## config.mk

```make
export PLATFORM = asap7
export DESIGN_NAME = demux2_stream
export DESIGN_NICKNAME = d
export VERILOG_FILES = /design/src/rtl/demux2_stream_pkg.sv /design/src/rtl/demux_slot.sv /design/src/rtl/demux2_stream.sv
export SDC_FILE = /design/constraint.sdc
export NUM_CORES = 1
export LEC_CHECK = 0
export BUFFER_PORTS_ARGS = -buffer_cell BUFx2_ASAP7_75t_R
export CAP_MARGIN = 20
export CELL_PAD_IN_SITES_DETAIL_PLACEMENT = 1
export CELL_PAD_IN_SITES_GLOBAL_PLACEMENT = 1
export CORE_MARGIN = 1.2
export CORE_UTILIZATION = 30
export CORNER = WC
export DETAILED_ROUTE_END_ITERATION = 10
export PLACE_DENSITY = 0.62
export SYNTH_ARGS = -nofsm -noshare
export SYNTH_HDL_FRONTEND = slang
export SYNTH_SLANG_ARGS = --single-unit
export TNS_END_PERCENT = 20
```

## constraint.sdc

```tcl
# times in ps, capacitances in fF
create_clock -name Clk -period 360 [get_ports Clk]
set_input_delay 54 -clock Clk [delete_from_list [all_inputs] [get_ports Clk]]
set_output_delay 54 -clock Clk [all_outputs]
set_load 2 [all_outputs]
```

## src/rtl/demux2_stream_pkg.sv

```systemverilog
// Shared defaults for the 1-to-2 stream demultiplexer.
package demux2_stream_pkg;
  localparam int DEF_WIDTH = 8;
  localparam int DEF_CNT_W = 16;
endpackage

```

## src/rtl/demux_slot.sv

```systemverilog
// One-entry registered output slot with a valid/ready handshake.
// A load and a drain in the same cycle reload the slot with no bubble.
module demux_slot
  import demux2_stream_pkg::*;
#(
  parameter int WIDTH = DEF_WIDTH
) (
  input  logic             Clk,
  input  logic             Rst_n,
  input  logic             Load,
  input  logic [WIDTH-1:0] D,
  output logic [WIDTH-1:0] Q,
  output logic             Valid,
  input  logic             Ready,
  output logic             Free
);

  logic [WIDTH-1:0] data_q, data_d;
  logic             valid_q, valid_d;

  // The slot can take a word when it is empty or is being drained this cycle.
  assign Free  = !valid_q || Ready;
  assign Q     = data_q;
  assign Valid = valid_q;

  // Next state: a load wins over a drain; data is held while stalled.
  always_comb begin
    data_d  = data_q;
    valid_d = valid_q;
    if (Load) begin
      data_d  = D;
      valid_d = 1'b1;
    end else if (valid_q && Ready) begin
      valid_d = 1'b0;
    end
  end

  // Slot register; reset discards any held word.
  always_ff @(posedge Clk) begin
    if (!Rst_n) begin
      data_q  <= '0;
      valid_q <= 1'b0;
    end else begin
      data_q  <= data_d;
      valid_q <= valid_d;
    end
  end

endmodule

```

## src/rtl/demux2_stream.sv

```systemverilog
// Registered 1-to-2 stream demultiplexer: steers each accepted word to
// channel A or B and keeps a wrapping per-channel accept counter.
module demux2_stream
  import demux2_stream_pkg::*;
#(
  parameter int WIDTH = DEF_WIDTH,
  parameter int CNT_W = DEF_CNT_W
) (
  input  logic             Clk,
  input  logic             Rst_n,
  input  logic [WIDTH-1:0] In_Data,
  input  logic             In_Valid,
  input  logic             In_Select,
  output logic             In_Ready,
  output logic [WIDTH-1:0] A_Data,
  output logic             A_Valid,
  input  logic             A_Ready,
  output logic [WIDTH-1:0] B_Data,
  output logic             B_Valid,
  input  logic             B_Ready,
  output logic [CNT_W-1:0] Count_A,
  output logic [CNT_W-1:0] Count_B
);

  logic             a_free, b_free;
  logic             load_a, load_b;
  logic [CNT_W-1:0] count_a_q, count_a_d;
  logic [CNT_W-1:0] count_b_q, count_b_d;

  // Readiness depends only on the selected slot, never on In_Valid.
  assign In_Ready = In_Select ? b_free : a_free;
  assign load_a   = In_Valid && In_Ready && !In_Select;
  assign load_b   = In_Valid && In_Ready &&  In_Select;

  demux_slot #(.WIDTH(WIDTH)) u_slot_a (
    .Clk   (Clk),
    .Rst_n (Rst_n),
    .Load  (load_a),
    .D     (In_Data),
    .Q     (A_Data),
    .Valid (A_Valid),
    .Ready (A_Ready),
    .Free  (a_free)
  );

  demux_slot #(.WIDTH(WIDTH)) u_slot_b (
    .Clk   (Clk),
    .Rst_n (Rst_n),
    .Load  (load_b),
    .D     (In_Data),
    .Q     (B_Data),
    .Valid (B_Valid),
    .Ready (B_Ready),
    .Free  (b_free)
  );

  // Accept counters advance on every load and wrap silently.
  always_comb begin
    count_a_d = count_a_q;
    count_b_d = count_b_q;
    if (load_a) count_a_d = count_a_q + CNT_W'(1);
    if (load_b) count_b_d = count_b_q + CNT_W'(1);
  end

  // Counter registers.
  always_ff @(posedge Clk) begin
    if (!Rst_n) begin
      count_a_q <= '0;
      count_b_q <= '0;
    end else begin
      count_a_q <= count_a_d;
      count_b_q <= count_b_d;
    end
  end

  assign Count_A = count_a_q;
  assign Count_B = count_b_q;

endmodule

```

# Yosys cells after proc, flatten, opt, wreduce, memory -nomap -nowiden
# Index checks and enable logic that the tools add are counted.
# W data, S select, Z words.
# word_totals
output_inout_bits,51
regBits,50
inputBits,14
elab_cells,25
# op_classes
mux,5
n_reduce_logical,12
n_addsub,2
# ops
operator,count
$add A16 B1 Y16 const B,2
$logic_and A1 B1 Y1,5
$mux W1,5
$reduce_bool A2 Y1,2
$logic_not A1 Y1,3
$logic_or A1 B1 Y1,2

# Logic depth before layout (Yosys ltp)
# Gate-level depths: netlist of the first run.
# depth
depth_word,6
depth_mapped,6
ltp_nobuf,4

# Cells and area by module
# Synthesis of the first run repeated with hierarchy kept, for this count alone.
# hier_totals
cells_unflattened,276
hier_area_um2,34.380
# by_module_without_submodules
module,seq_area_each_um2,area_per_inst_um2,cells_per_inst,instances
demux2_stream,9.331,22.657,182,1
demux_slot,2.624,5.861,47,2

# Least setup slack after synthesis of the first run
# No wires, ideal clock.
# synth_path
kind,register to register
start,register count_a_q[1] (netlist: Count_A[1])
end,register count_a_q[13] (netlist: Count_A[13])
n_path_buf,1
path_slack_ps,-17.6
synth_period_minus_slack_ps,377.6
stages_incl_launch_ff,6
t_required_ps,350.8
setup_ps,9.2
arrival_ps,368.4
cell_sequence,DFFHQNx1 OR4x1 OR4x1 BUFx6f OR5x1 AO21x2
# synth_via
elab_chain_len,1
# synth_rtl
element,line,source
from (decl),demux2_stream.sv:27,"logic [CNT_W-1:0] count_a_q, count_a_d;"
from (signal assigned),demux2_stream.sv:71,count_a_q <= count_a_d;
$add A16 B1 Y16,demux2_stream.sv:61,if (load_a) count_a_d = count_a_q + CNT_W'(1);
# Every way passes these cells.
# A chain may end at the register's enable or synchronous reset.

# Worst setup path in the final report of the first run
# layout_path
start,register count_a_q[2] (netlist: Count_A[2])
end,register count_a_q[14] (netlist: Count_A[14])
# Same word-level chain as after synthesis.

==> metrics.md, run 1 <==
| Metric | Value |
|---|---|
| Worst path required time | 447 ps |
| Antenna-violating nets left | 0 |
| Maximum clock frequency | between 2 and 3 GHz |
| Data arrival time of the worst path | approximately 450 ps |
| Total iterations of the first detailed-routing run | 2 |
| Cell area after layout | roughly 46 um2 |
| Number of max-cap violations | 0 |
| Die Y-Extent | 13.4 um |
| Main area contributors after synthesis | DFFHQNx1, INVx1, OA211x2, OR2x2, BUFx2 |
| Full die area | 180 um2 |
| Worst slew pin tran | 109 ps |
| Clock net sink count | 50 |
| Share of the clock period used by the worst path | 1.01 |
| Area added between synthesis and finish | 24.8% |
| TritonCTS buffer count | 5 |
| Total Wirelength | slightly above 800 um |
| Seq cells post-synth | 50 |
| Buffer cell driving the clock tree root | BUFx4 |
| Synth async-reset ratio | 0 |
| Port-buffer cells | 64 |
| Layout Nets | 379 |
| Tot GR Track Use | 0.0553 |
| Final min period | between 300 and 400 ps |
| Number of violations reported at the end of detailed-routing iteration 0 | 49 |
| Detailed placer's ending HPWL | between 600 and 700 um |
| Vias in the first global route | 2624 |
| Worst hold-check slack | 14.9 ps |
| Fin. max-slew vios | 0 |
| Maximum number of pins on one net before global-route repair | 26 |
| Post-Place Cells | 436 |
| Antenna Diode Count | 0 |
| DRC violations left | 0 |
| Power density over cell area | 5730 nW/um2 |
| Post-Route Setup TNS | -3.76 ps |
| Clock insertion delay at the later pin of the skew report | between 80 and 90 ps |
| Classification of the worst-slack hold path | primary input to flip-flop |
| DR vias/cell | between 6 and 7 |
| Max Buffers Root-to-Sink | 2 |
| Unrepaired setup endpoints after global routing | yes |
| Critical Path End Type | flip-flop |
| Max-slew headroom at the worst pin | 0.659 |
| Mapped Avg Cell Area | 0.124 um2 |
| Clock tree from TritonCTS | built |
| Area leader, netlist | DFFHQNx1 |
| RePlAce Congestion | between 0.5 and 0.6 |
| Initial core utilization | 0.308 |
| Worst clock skew | between 4 and 5 ps |
| Share of layout cells above drive strength 1 | 0.522 |
| Syn_nets | 307 |
| Total number of H-tree levels | 2 |
| Synth cell types | 32 |
| Leading register cell type out of synthesis | DFFHQNx1 |
| Total gr overflow | 0 |
| Hold violation total from the final report | 0 |
| Area share of the largest cell type after synthesis | 0.400 |
| Clock-pin transition on the worst setup and hold timing paths | roughly 42 ps |
| Hold buffer count at cts | 0 |
| Cell area after synthesis | 36.5 um2 |
| Total via count in the routed design | 2691 |
| Most frequent cell after synthesis | INVx1 |
| Die span in x | 13.4 um |
| WL per Instance | 1.83 um |
| Placed standard-cell area | roughly 43 um2 |
| Core outline area | 118 um2 |
| Number of setup violations in the final report | 3 |
| Worst setup timing slack at the placement stage | -0.788 ps |
| Failing checks | negative setup slack |
| Maximum vdd ir drop | 3720 uV |
| Number of I/O pins | 65 |
| Critical Path Source Type | flip-flop |
| Fraction of the yosys area taken by sequential cells | 0.400 |
| Result of the run | finished with violations |
| Warning count from the yosys run | 1 |
| Type of the setup path with the least slack | flip-flop to flip-flop |
| Cells after Synth | 293 |
| First-pass GRT wire length | 1.27 mm |
| Reported leakage power | 629 nW |
| Critical Path Fanout Max | 6 |
| Post-layout instance count excluding filler cells | 446 |
| Top cell types by occurrence after synthesis | INVx1, DFFHQNx1, BUFx2, OR2x2, OA211x2 |
| Post-route setup slack | -1.83 ps |
| Row count | 40 |
critical path: stages (launching register included):
cell	delay (ps)
DFFHQNx1	87
OR4x1	64
OR4x1	78
BUFx3	48
OR4x1	58
AND3x1	27
power by group:
part           switching, W  internal [W]
registers        0.00000139      0.000133
logic             0.0000142     0.0000144
clock network     0.0000426     0.0000545
total             0.0000582      0.000202
metrics by stage:
stage	total power, W	utilization
finish	0.000261	0.384
global route	0.000269	0.384
CTS	0.000263	0.379
detailed placement	0.000169	0.367
global placement	0.000169	0.367
floorplan	0.000162	-
layer usage:
layer,wire (um),track usage,vias up
M2,354,0.126,1431
M5,48,0.0265,0
M3,366,0.101,111
M1,-,-,1102
M6,0,0,0
M4,45,0.0193,47
M7,0,0,-
state kept, by name (all words and copies together), names as in the netlist:
name / flops
u_slot_a.Q: 8
u_slot_b.Valid: 1
u_slot_b.Q: 8
Count_B: 16
u_slot_a.Valid: 1
Count_A: 16
final timing paths:
| kind | start | end | depth (start not counted) | slack, ps |
|---|---|---|---|---|
| hold reg to reg | Count_A[10] | Count_A[10] | 1 | 84 |
| setup / recovery | Count_A[2] | Count_A[14] | 5 | -2 |
| hold / removal | In_Data[2] | u_slot_b.Q[2] | 2 | 15 |
| setup reg to reg | Count_A[2] | Count_A[14] | 5 | -2 |
area by class of cell:
type / count / area [um2]
Fill cell: 760 / 72.9
Multi-Input combinational cell: 156 / 17.5
Sequential cell: 50 / 14.6
Timing Repair Buffer: 95 / 7.30
Inverter: 57 / 2.51
Tap cell: 80 / 2.33
Clock buffer: 8 / 1.27
kinds of logic after synthesis:
kind of cell	after synthesis	share of synthesized area
and+or+nand+nor	97	0.255
xor gates and xnor gates	6	0.0264
buffers and inverters	87	0.136
DFF	50	0.400
AOI/OAI and AO/OA	53	0.183
placed cells by master (no fill, tap or decap), types with 8 or more instances in the layout:
cell type  count
DFFHQNx1      50
OR4x1          8
OR2x2         21
OA211x2       19
AND2x2        11
OA21x2        11
AND3x1        17
AO21x1         8
INVx1         56
OR3x1         11
BUFx2         85
timing repair:
item / CTS / global route
resized for setup: 4 / 4
pin swaps: 1 / 5
setup buffers: 1 / 1
setup endpoints to repair: 3 / 9
Note: power is estimated with default switching activity, not from simulation.
==> run 2: changes to the inputs <==
--- a/config.mk
+++ b/config.mk
@@ -5,6 +5,7 @@
 export SDC_FILE = /design/constraint.sdc
 export NUM_CORES = 1
 export LEC_CHECK = 0
+export ABC_AREA = 1
 export BUFFER_PORTS_ARGS = -buffer_cell BUFx2_ASAP7_75t_R
 export CAP_MARGIN = 20
 export CELL_PAD_IN_SITES_DETAIL_PLACEMENT = 1
==> metrics.md, run 2 <==
| Metric | Value |
|---|---|
| Result of the run | complete, no violations |
| WL per Instance | 1.62 um (-11%) |
| Maximum vdd ir drop | 1920 uV (-49%) |
| Layout Nets | 429 (+13%) |
| Critical Path Fanout Max | 5 (-1) |
| Share of layout cells above drive strength 1 | 0.423 (-0.0988) |
| Buffer cell driving the clock tree root | BUFx4 |
| Leading cell type in the layout, fill and taps excluded | BUFx2 |
| Reported leakage power | 599 nW (-4.8%) |
| Leading register cell type out of synthesis | DFFHQNx1 |
| Area leader, netlist | DFFHQNx1 |
| Maximum number of pins on one net before global-route repair | 17 (-35%) |
| Share of the clock period used by the worst path | 0.958 (-0.0475) |
| Die span in x | 13.8 um (+2.8%) |
| Max Buffers Root-to-Sink | 2 (unchanged) |
| Number of violations reported at the end of detailed-routing iteration 0 | 57 (+16%) |
| Critical Path Source Type | flip-flop |
| First-pass GRT wire length | 1.37 mm (+8.1%) |
| Core outline area | 126 um2 (+6.0%) |
| Hold Path Sink | u_slot_b.Valid |
| Post-Place Cells | 478 (+9.6%) |
| RePlAce Congestion | 0.515 (about the same) |
| Warning count from the yosys run | 1 (unchanged) |
| Worst clock skew | 5.68 ps (+1.17 ps) |
| Area added between synthesis and finish | 25.4% |
| Worst hold-check slack | 9.69 ps (-5.18 ps) |
| Row count | 41 (+2.5%) |
| Worst slew pin tran | 99.4 ps (-9.69 ps) |
| Number of setup violations in the final report | 0 (-3) |
| Fraction of the yosys area taken by sequential cells | 0.374 (-0.0256) |
| Critical path buffers and inverters | 1 (unchanged) |
| Most used cells in the layout excluding fill and tap cells | BUFx2, INVx1, DFFHQNx1 |
| TritonCTS buffer count | 5 (unchanged) |
| Worst path required time | 426 ps (-21 ps) |
| Clock insertion delay at the later pin of the skew report | 87 ps (+2 ps) |
| Maximum clock frequency | 2.90 GHz (+5.0%) |
| Clock-pin transition on the worst setup and hold timing paths | 44 ps (+2 ps) |
| Syn_nets | 334 (+8.8%) |
| Number of I/O pins | 65 (unchanged) |
| Cell area after synthesis | 39.0 um2 (+6.8%) |
| Top Family by Delay on Critical Path | simple AND/OR/NAND/NOR gates |
| Cells along the critical path | NOR2x2 > NAND2x1 > NOR2x1 > BUFx2 > NAND3x1 > OAI21x1 > NOR2x1 |
| Critical path's most frequent cell | NOR2x1 |
| Number of max-cap violations | 0 (unchanged) |
| Area share of the largest cell type after synthesis | 0.374 (-0.0256) |
| Sequential cell area in the final layout | 14.6 um2 (unchanged) |
| Antenna Diode Count | 0 (unchanged) |
| Final min period | 345 ps (-17.1 ps) |
| Synth async-reset ratio | 0 (unchanged) |
| Worst r2r dst | Count_B[15] |
| Hold violation total from the final report | 0 (unchanged) |
| Antenna-violating nets left | 0 (unchanged) |
| Synth cell types | 22 (-31%) |
| Startpoint of the lowest-slack hold path | B_Ready |
| Unrepaired setup endpoints after global routing | yes |
| Cells after Synth | 320 (+9.2%) |
| Data arrival time of the worst path | 411 ps (-38 ps) |
| Largest stage delay on the critical path | 110 ps (+23 ps) |
| Initial core utilization | 0.310 (+0.00233) |
| Main area contributors after synthesis | DFFHQNx1, NOR2x1, OA21x2, NAND2x1, INVx1 |
| Classification of the worst-slack hold path | primary input to flip-flop |
| Max-slew headroom at the worst pin | 0.689 (+0.0303) |
| Total via count in the routed design | 2803 (+4.2%) |
| Hold path depth | 3 (+1) |
| Detailed placer's ending HPWL | 661 um (+4.0%) |
| Tot GR Track Use | 0.0550 (-0.000326) |
| Fin. max-slew vios | 0 (unchanged) |
| Top cell types by occurrence after synthesis | INVx1, DFFHQNx1, NOR2x1, OA21x2, NAND2x1 |
| Type of the setup path with the least slack | flip-flop to flip-flop |
| Power density over cell area | 4950 nW/um2 (-14%) |
| Seq cells post-synth | 50 (unchanged) |
| Full die area | 190 um2 (+5.6%) |
| Total number of H-tree levels | 2 (unchanged) |
| Count of cells along the worst register-to-register path | 7 (+2) |
| Routed length on M4 | 41 um (-8.9%) |
| Length of routed M3 wiring | 376 um (+2.7%) |
| Critical Path End Type | flip-flop |
| Footprint of the multi-input gates | 20.8 um2 (+19%) |
| Port-buffer cells | 64 (unchanged) |
| DRC violations left | 0 (unchanged) |
| Total iterations of the first detailed-routing run | 2 (unchanged) |
| Post-layout instance count excluding filler cells | 498 (+12%) |
| Total gr overflow | 0 (unchanged) |
| Worst r2r src | Count_B[0] |
| Slowest library cell on the worst path | DFFHQNx1 |
| Vias in the first global route | 2923 (+11%) |
| Clock net sink count | 50 (unchanged) |
| M2 Wirelength | 356 um (+0.56%) |
| Total Wirelength | 809 um (-0.74%) |
| Most frequent cell after synthesis | INVx1 |
| Die Y-Extent | 13.8 um (+2.8%) |
| Mapped Avg Cell Area | 0.122 um2 (-2.2%) |
| DR vias/cell | 5.63 (-6.7%) |
| Number of fill cells | 829 (+9.1%) |
| Flop-to-flop setup slack | 15 ps (+17 ps) |
| Clock tree from TritonCTS | built |
[run 2: cell count changes in the layout (fill, tap and decap cells not counted), sizes merged, moves of 11 or more]
| cell | before | now |
|---|---|---|
| NOR2 | 7 | 53 |
| NAND3 | 1 | 12 |
| OA21 | 11 | 36 |
| AND3 | 19 | 8 |
| OAI21 | 5 | 18 |
| OR2 | 21 | 0 |
| OA211 | 19 | 0 |
| NAND2 | 3 | 36 |
[run 2: routing by layer]
layer | share of wire | GRT usage | vias to the layer above
M4 | 0.051 | 0.0181 | 39
M3 | 0.46 | 0.108 | 91
M2 | 0.44 | 0.122 | 1497
M6 | 0 | 0 | 0
M7 | 0 | 0 | -
M5 | 0.043 | 0.0209 | 0
M1 | - | - | 1176
[run 2: worst max-delay path by stage]
stage	cells after the start	end	slack, ps	from
final	7	Count_B[15]	15	Count_B[0]
after floorplan	6	Count_B[6]	13	Count_B[5]
after global placement	6	Count_A[11]	18	Count_A[0]
after global routing	6	Count_B[5]	-1	Count_B[0]
after CTS	6	Count_B[8]	5	u_slot_b.Valid
after detailed placement	6	Count_B[8]	15	u_slot_b.Valid
[run 2: cells by family (layout without fill, tap and decap cells)]
family                 after synthesis  after routing  share of synthesized area
flip-flops                          50             50                      0.374
AND/OR/NAND/NOR                    128            128                      0.334
buffers and inverters               70            166                     0.0928
AO/OA/AOI/OAI                       72             72                      0.199
[run 2: area by class of cell]
cell class | instances | share of cell area
clock buffers | 6 | 0.0128
inverters | 60 | 0.0552
repair buffers | 98 | 0.151
multi-input cells | 200 | 0.426
clock inverters | 2 | 0.00805
flip-flops and latches | 50 | 0.298
well taps | 82 | 0.0489
[run 2: stage by stage]
stage	instance area (um2)	setup WS, ps	power, W	util	TNS [ps]
2_1_floorplan	39.0	12.9	0.000165	-	0
3_3_place_gp	46.9	17.9	0.000175	0.374	0
3_5_place_dp	46.9	15.0	0.000175	0.374	0
4_1_cts	48.5	5.05	0.000244	0.386	0
5_1_grt	48.9	-0.953	0.000250	0.389	-2.56
6_report	48.9	15.3	0.000242	0.389	0
[run 2: repair_timing]
item	4_1_cts	5_1_grt
gates resized for setup	0	2
setup endpoints to repair	0	6
hold buffers	8	0
hold endpoints to repair	14	0
setup buffers	0	4
[run 2: worst reg2reg max path, stage by stage (launching register included)]
cell and delay [ps]:
DFFHQNx1 110, NOR2x2 38, NAND2x1 32, NOR2x1 28
BUFx2 43, NAND3x1 33, OAI21x1 21, NOR2x1 19
[run 2: where the power goes]
part           internal [W]  switching [W]  total [W]
Combinational     0.0000164      0.0000186  0.0000354
Clock             0.0000264      0.0000454  0.0000718
Sequential         0.000133     0.00000170   0.000135
==> run 3: changes to the inputs <==
--- a/config.mk
+++ b/config.mk
@@ -8,7 +8,7 @@
 export ABC_AREA = 1
 export BUFFER_PORTS_ARGS = -buffer_cell BUFx2_ASAP7_75t_R
 export CAP_MARGIN = 20
-export CELL_PAD_IN_SITES_DETAIL_PLACEMENT = 1
+export CELL_PAD_IN_SITES_DETAIL_PLACEMENT = 0
 export CELL_PAD_IN_SITES_GLOBAL_PLACEMENT = 1
 export CORE_MARGIN = 1.2
 export CORE_UTILIZATION = 30
==> metrics.md, run 3 (synthesis results as in run 2) <==
| Metric | Value |
|---|---|
| Critical path startpoint | Count_A[1] |
| M2 Wirelength | 348 um (-2.2%) |
| RePlAce Congestion | 0.515 (unchanged) |
| Clock net sink count | 50 (unchanged) |
| Full die area | 190 um2 (unchanged) |
| Worst r2r src | Count_A[1] |
| Layout Nets | 427 (-0.47%) |
| Result of the run | complete, no violations |
| Share of total power consumed by net switching | 0.249 (-0.0217) |
| Max Buffers Root-to-Sink | 2 (unchanged) |
| Startpoint of the lowest-slack hold path | B_Ready |
| Max-slew headroom at the worst pin | 0.689 (-0.000698) |
| Routed length on M4 | 45 um (+9.8%) |
| First-pass GRT wire length | 1.28 mm (-7.2%) |
| Total iterations of the first detailed-routing run | 2 (unchanged) |
| Total number of H-tree levels | 2 (unchanged) |
| Worst path required time | 427 ps (about the same) |
| Clock tree from TritonCTS | built |
| Data arrival time of the worst path | 413 ps (+2 ps) |
| Detailed placer's ending HPWL | 624 um (-5.5%) |
| Most used cells in the layout excluding fill and tap cells | BUFx2, INVx1, DFFHQNx1 |
| Final min period | 347 ps (+1.78 ps) |
| Power density over cell area | 5390 nW/um2 (+8.7%) |
| Placed standard-cell area | 46.9 um2 (unchanged) |
| Length of routed M3 wiring | 343 um (-8.8%) |
| Number of max-cap violations | 0 (unchanged) |
| Number of I/O pins | 65 (unchanged) |
| DR vias/cell | 5.51 (-2.1%) |
| Cell area after layout | 48.9 um2 (about the same) |
| Worst clock skew | 5.69 ps (+0.00160 ps) |
| Initial core utilization | 0.310 (unchanged) |
| Unrepaired setup endpoints after global routing | yes |
| Share of power burned in the clock network | 0.352 (+0.055) |
| Worst slew pin tran | 99.6 ps (+0.223 ps) |
| Share of the clock period used by the worst path | 0.963 (+0.00495) |
| Critical Path Source Type | flip-flop |
| Die span in x | 13.8 um (unchanged) |
| Number of setup violations in the final report | 0 (unchanged) |
| Clock-pin transition on the worst setup and hold timing paths | 46 ps (+2 ps) |
| Portion of total power attributed to combinational logic | 0.136 (-0.010) |
| Share of layout cells above drive strength 1 | 0.418 (-0.00520) |
| Total Wirelength | 778 um (-3.8%) |
| Post-layout instance count excluding filler cells | 496 (-0.40%) |
| Critical Path Fanout Max | 7 (+2) |
| Buffer cell driving the clock tree root | BUFx4 |
| Clock insertion delay at the later pin of the skew report | 88 ps (about the same) |
| Total via count in the routed design | 2732 (-2.5%) |
| Switching component of the power | 0.0000657 W (about the same) |
| Post-Place Cells | 478 (unchanged) |
| Area added between synthesis and finish | 25.5% (about the same) |
| TritonCTS buffer count | 5 (unchanged) |
| Core outline area | 126 um2 (unchanged) |
| Tot GR Track Use | 0.0523 (-0.00269) |
| Type of the setup path with the least slack | flip-flop to flip-flop |
| Vias in the first global route | 2665 (-8.8%) |
| Port-buffer cells | 64 (unchanged) |
| Critical Path End Type | flip-flop |
| # resized after CTS | 0 (unchanged) |
| Fin. max-slew vios | 0 (unchanged) |
| Antenna-violating nets left | 0 (unchanged) |
| Number of fill cells | 639 (-23%) |
| Maximum vdd ir drop | 1900 uV (-0.61%) |
| Classification of the worst-slack hold path | primary input to flip-flop |
| Leading cell type in the layout, fill and taps excluded | BUFx2 |
| Int Pwr | 0.000197 W (+12%) |
| Seq pwr share | 0.512 (-0.045) |
| Row count | 41 (unchanged) |
| WL per Instance | 1.57 um (-3.4%) |
| Maximum number of pins on one net before global-route repair | 17 (unchanged) |
| Hold violation total from the final report | 0 (unchanged) |
| Die Y-Extent | 13.8 um (unchanged) |
| DRC violations left | 0 (unchanged) |
| Total gr overflow | 0 (unchanged) |
| Antenna Diode Count | 0 (unchanged) |
| Reported leakage power | 606 nW (+1.2%) |
| Worst hold-check slack | 10.9 ps (+1.18 ps) |
| Number of violations reported at the end of detailed-routing iteration 0 | 39 (-32%) |
| Maximum clock frequency | 2.89 GHz (-0.51%) |
-- run 3: cell count changes in the layout (fill, tap and decap cells not counted), sizes merged --
cell     change
BUF          -1
CKINVDC      -1
-- run 3: worst paths after layout --
check	end	slack, ps	cells after the start
max	Count_A[11]	13	6
max reg2reg	Count_A[11]	13	6
min reg2reg	Count_B[9]	96	1
min	u_slot_b.Valid	11	3
-- run 3: power groups by stage --
stage	Clock (W)	Combinational [W]	Sequential, W
finish	0.0000926	0.0000359	0.000135
global route	0.0000986	0.0000381	0.000135
CTS	0.0000949	0.0000359	0.000135
detailed placement	0	0.0000346	0.000140
global placement	0	0.0000345	0.000140
floorplan	0	0.0000240	0.000141
-- run 3: metrics by stage --
| step | TNS [ps] | utilization | setup WS [ps] | total power [W] |
|---|---|---|---|---|
| finish | 0 | 0.389 | 13.5 | 0.000263 |
| global route | -7.86 | 0.389 | -6.71 | 0.000272 |
| CTS | 0 | 0.388 | 8.97 | 0.000266 |
| detailed placement | 0 | 0.374 | 16.3 | 0.000175 |
| global placement | 0 | 0.374 | 17.9 | 0.000175 |
| floorplan | 0 | - | 12.9 | 0.000165 |
-- run 3: metal layers --
metal | vias to the layer above | share of wire | global-route usage
M7 | - | 0 | 0
M6 | 0 | 0 | 0
M4 | 41 | 0.058 | 0.0181
M2 | 1412 | 0.45 | 0.118
M3 | 107 | 0.44 | 0.0943
M1 | 1172 | - | -
M5 | 0 | 0.053 | 0.0276
-- run 3: critical path, cell delays in order (launching register included) --
cell and delay (ps):
DFFHQNx1 101, NOR2x2 32, NAND2x2 48, NOR2x2 49
NAND3x1 45, OAI21x1 29, NOR2x2 17
-- run 3: timing repair --
action / CTS / global route
hold endpoints to repair: 16 / 0
setup endpoints to repair: 0 / 5
hold buffers: 8 / 0
setup buffers: 0 / 2
-- run 3: cell type report --
type	count	area, um2	share of cell area
Multi-Input combinational cell	200	20.8	0.425
Sequential cell	50	14.6	0.298
Timing Repair Buffer	96	7.28	0.149
Inverter	60	2.70	0.0552
Tap cell	82	2.39	0.0489
Clock buffer	7	1.06	0.0218
Clock inverter	1	0.117	0.00239
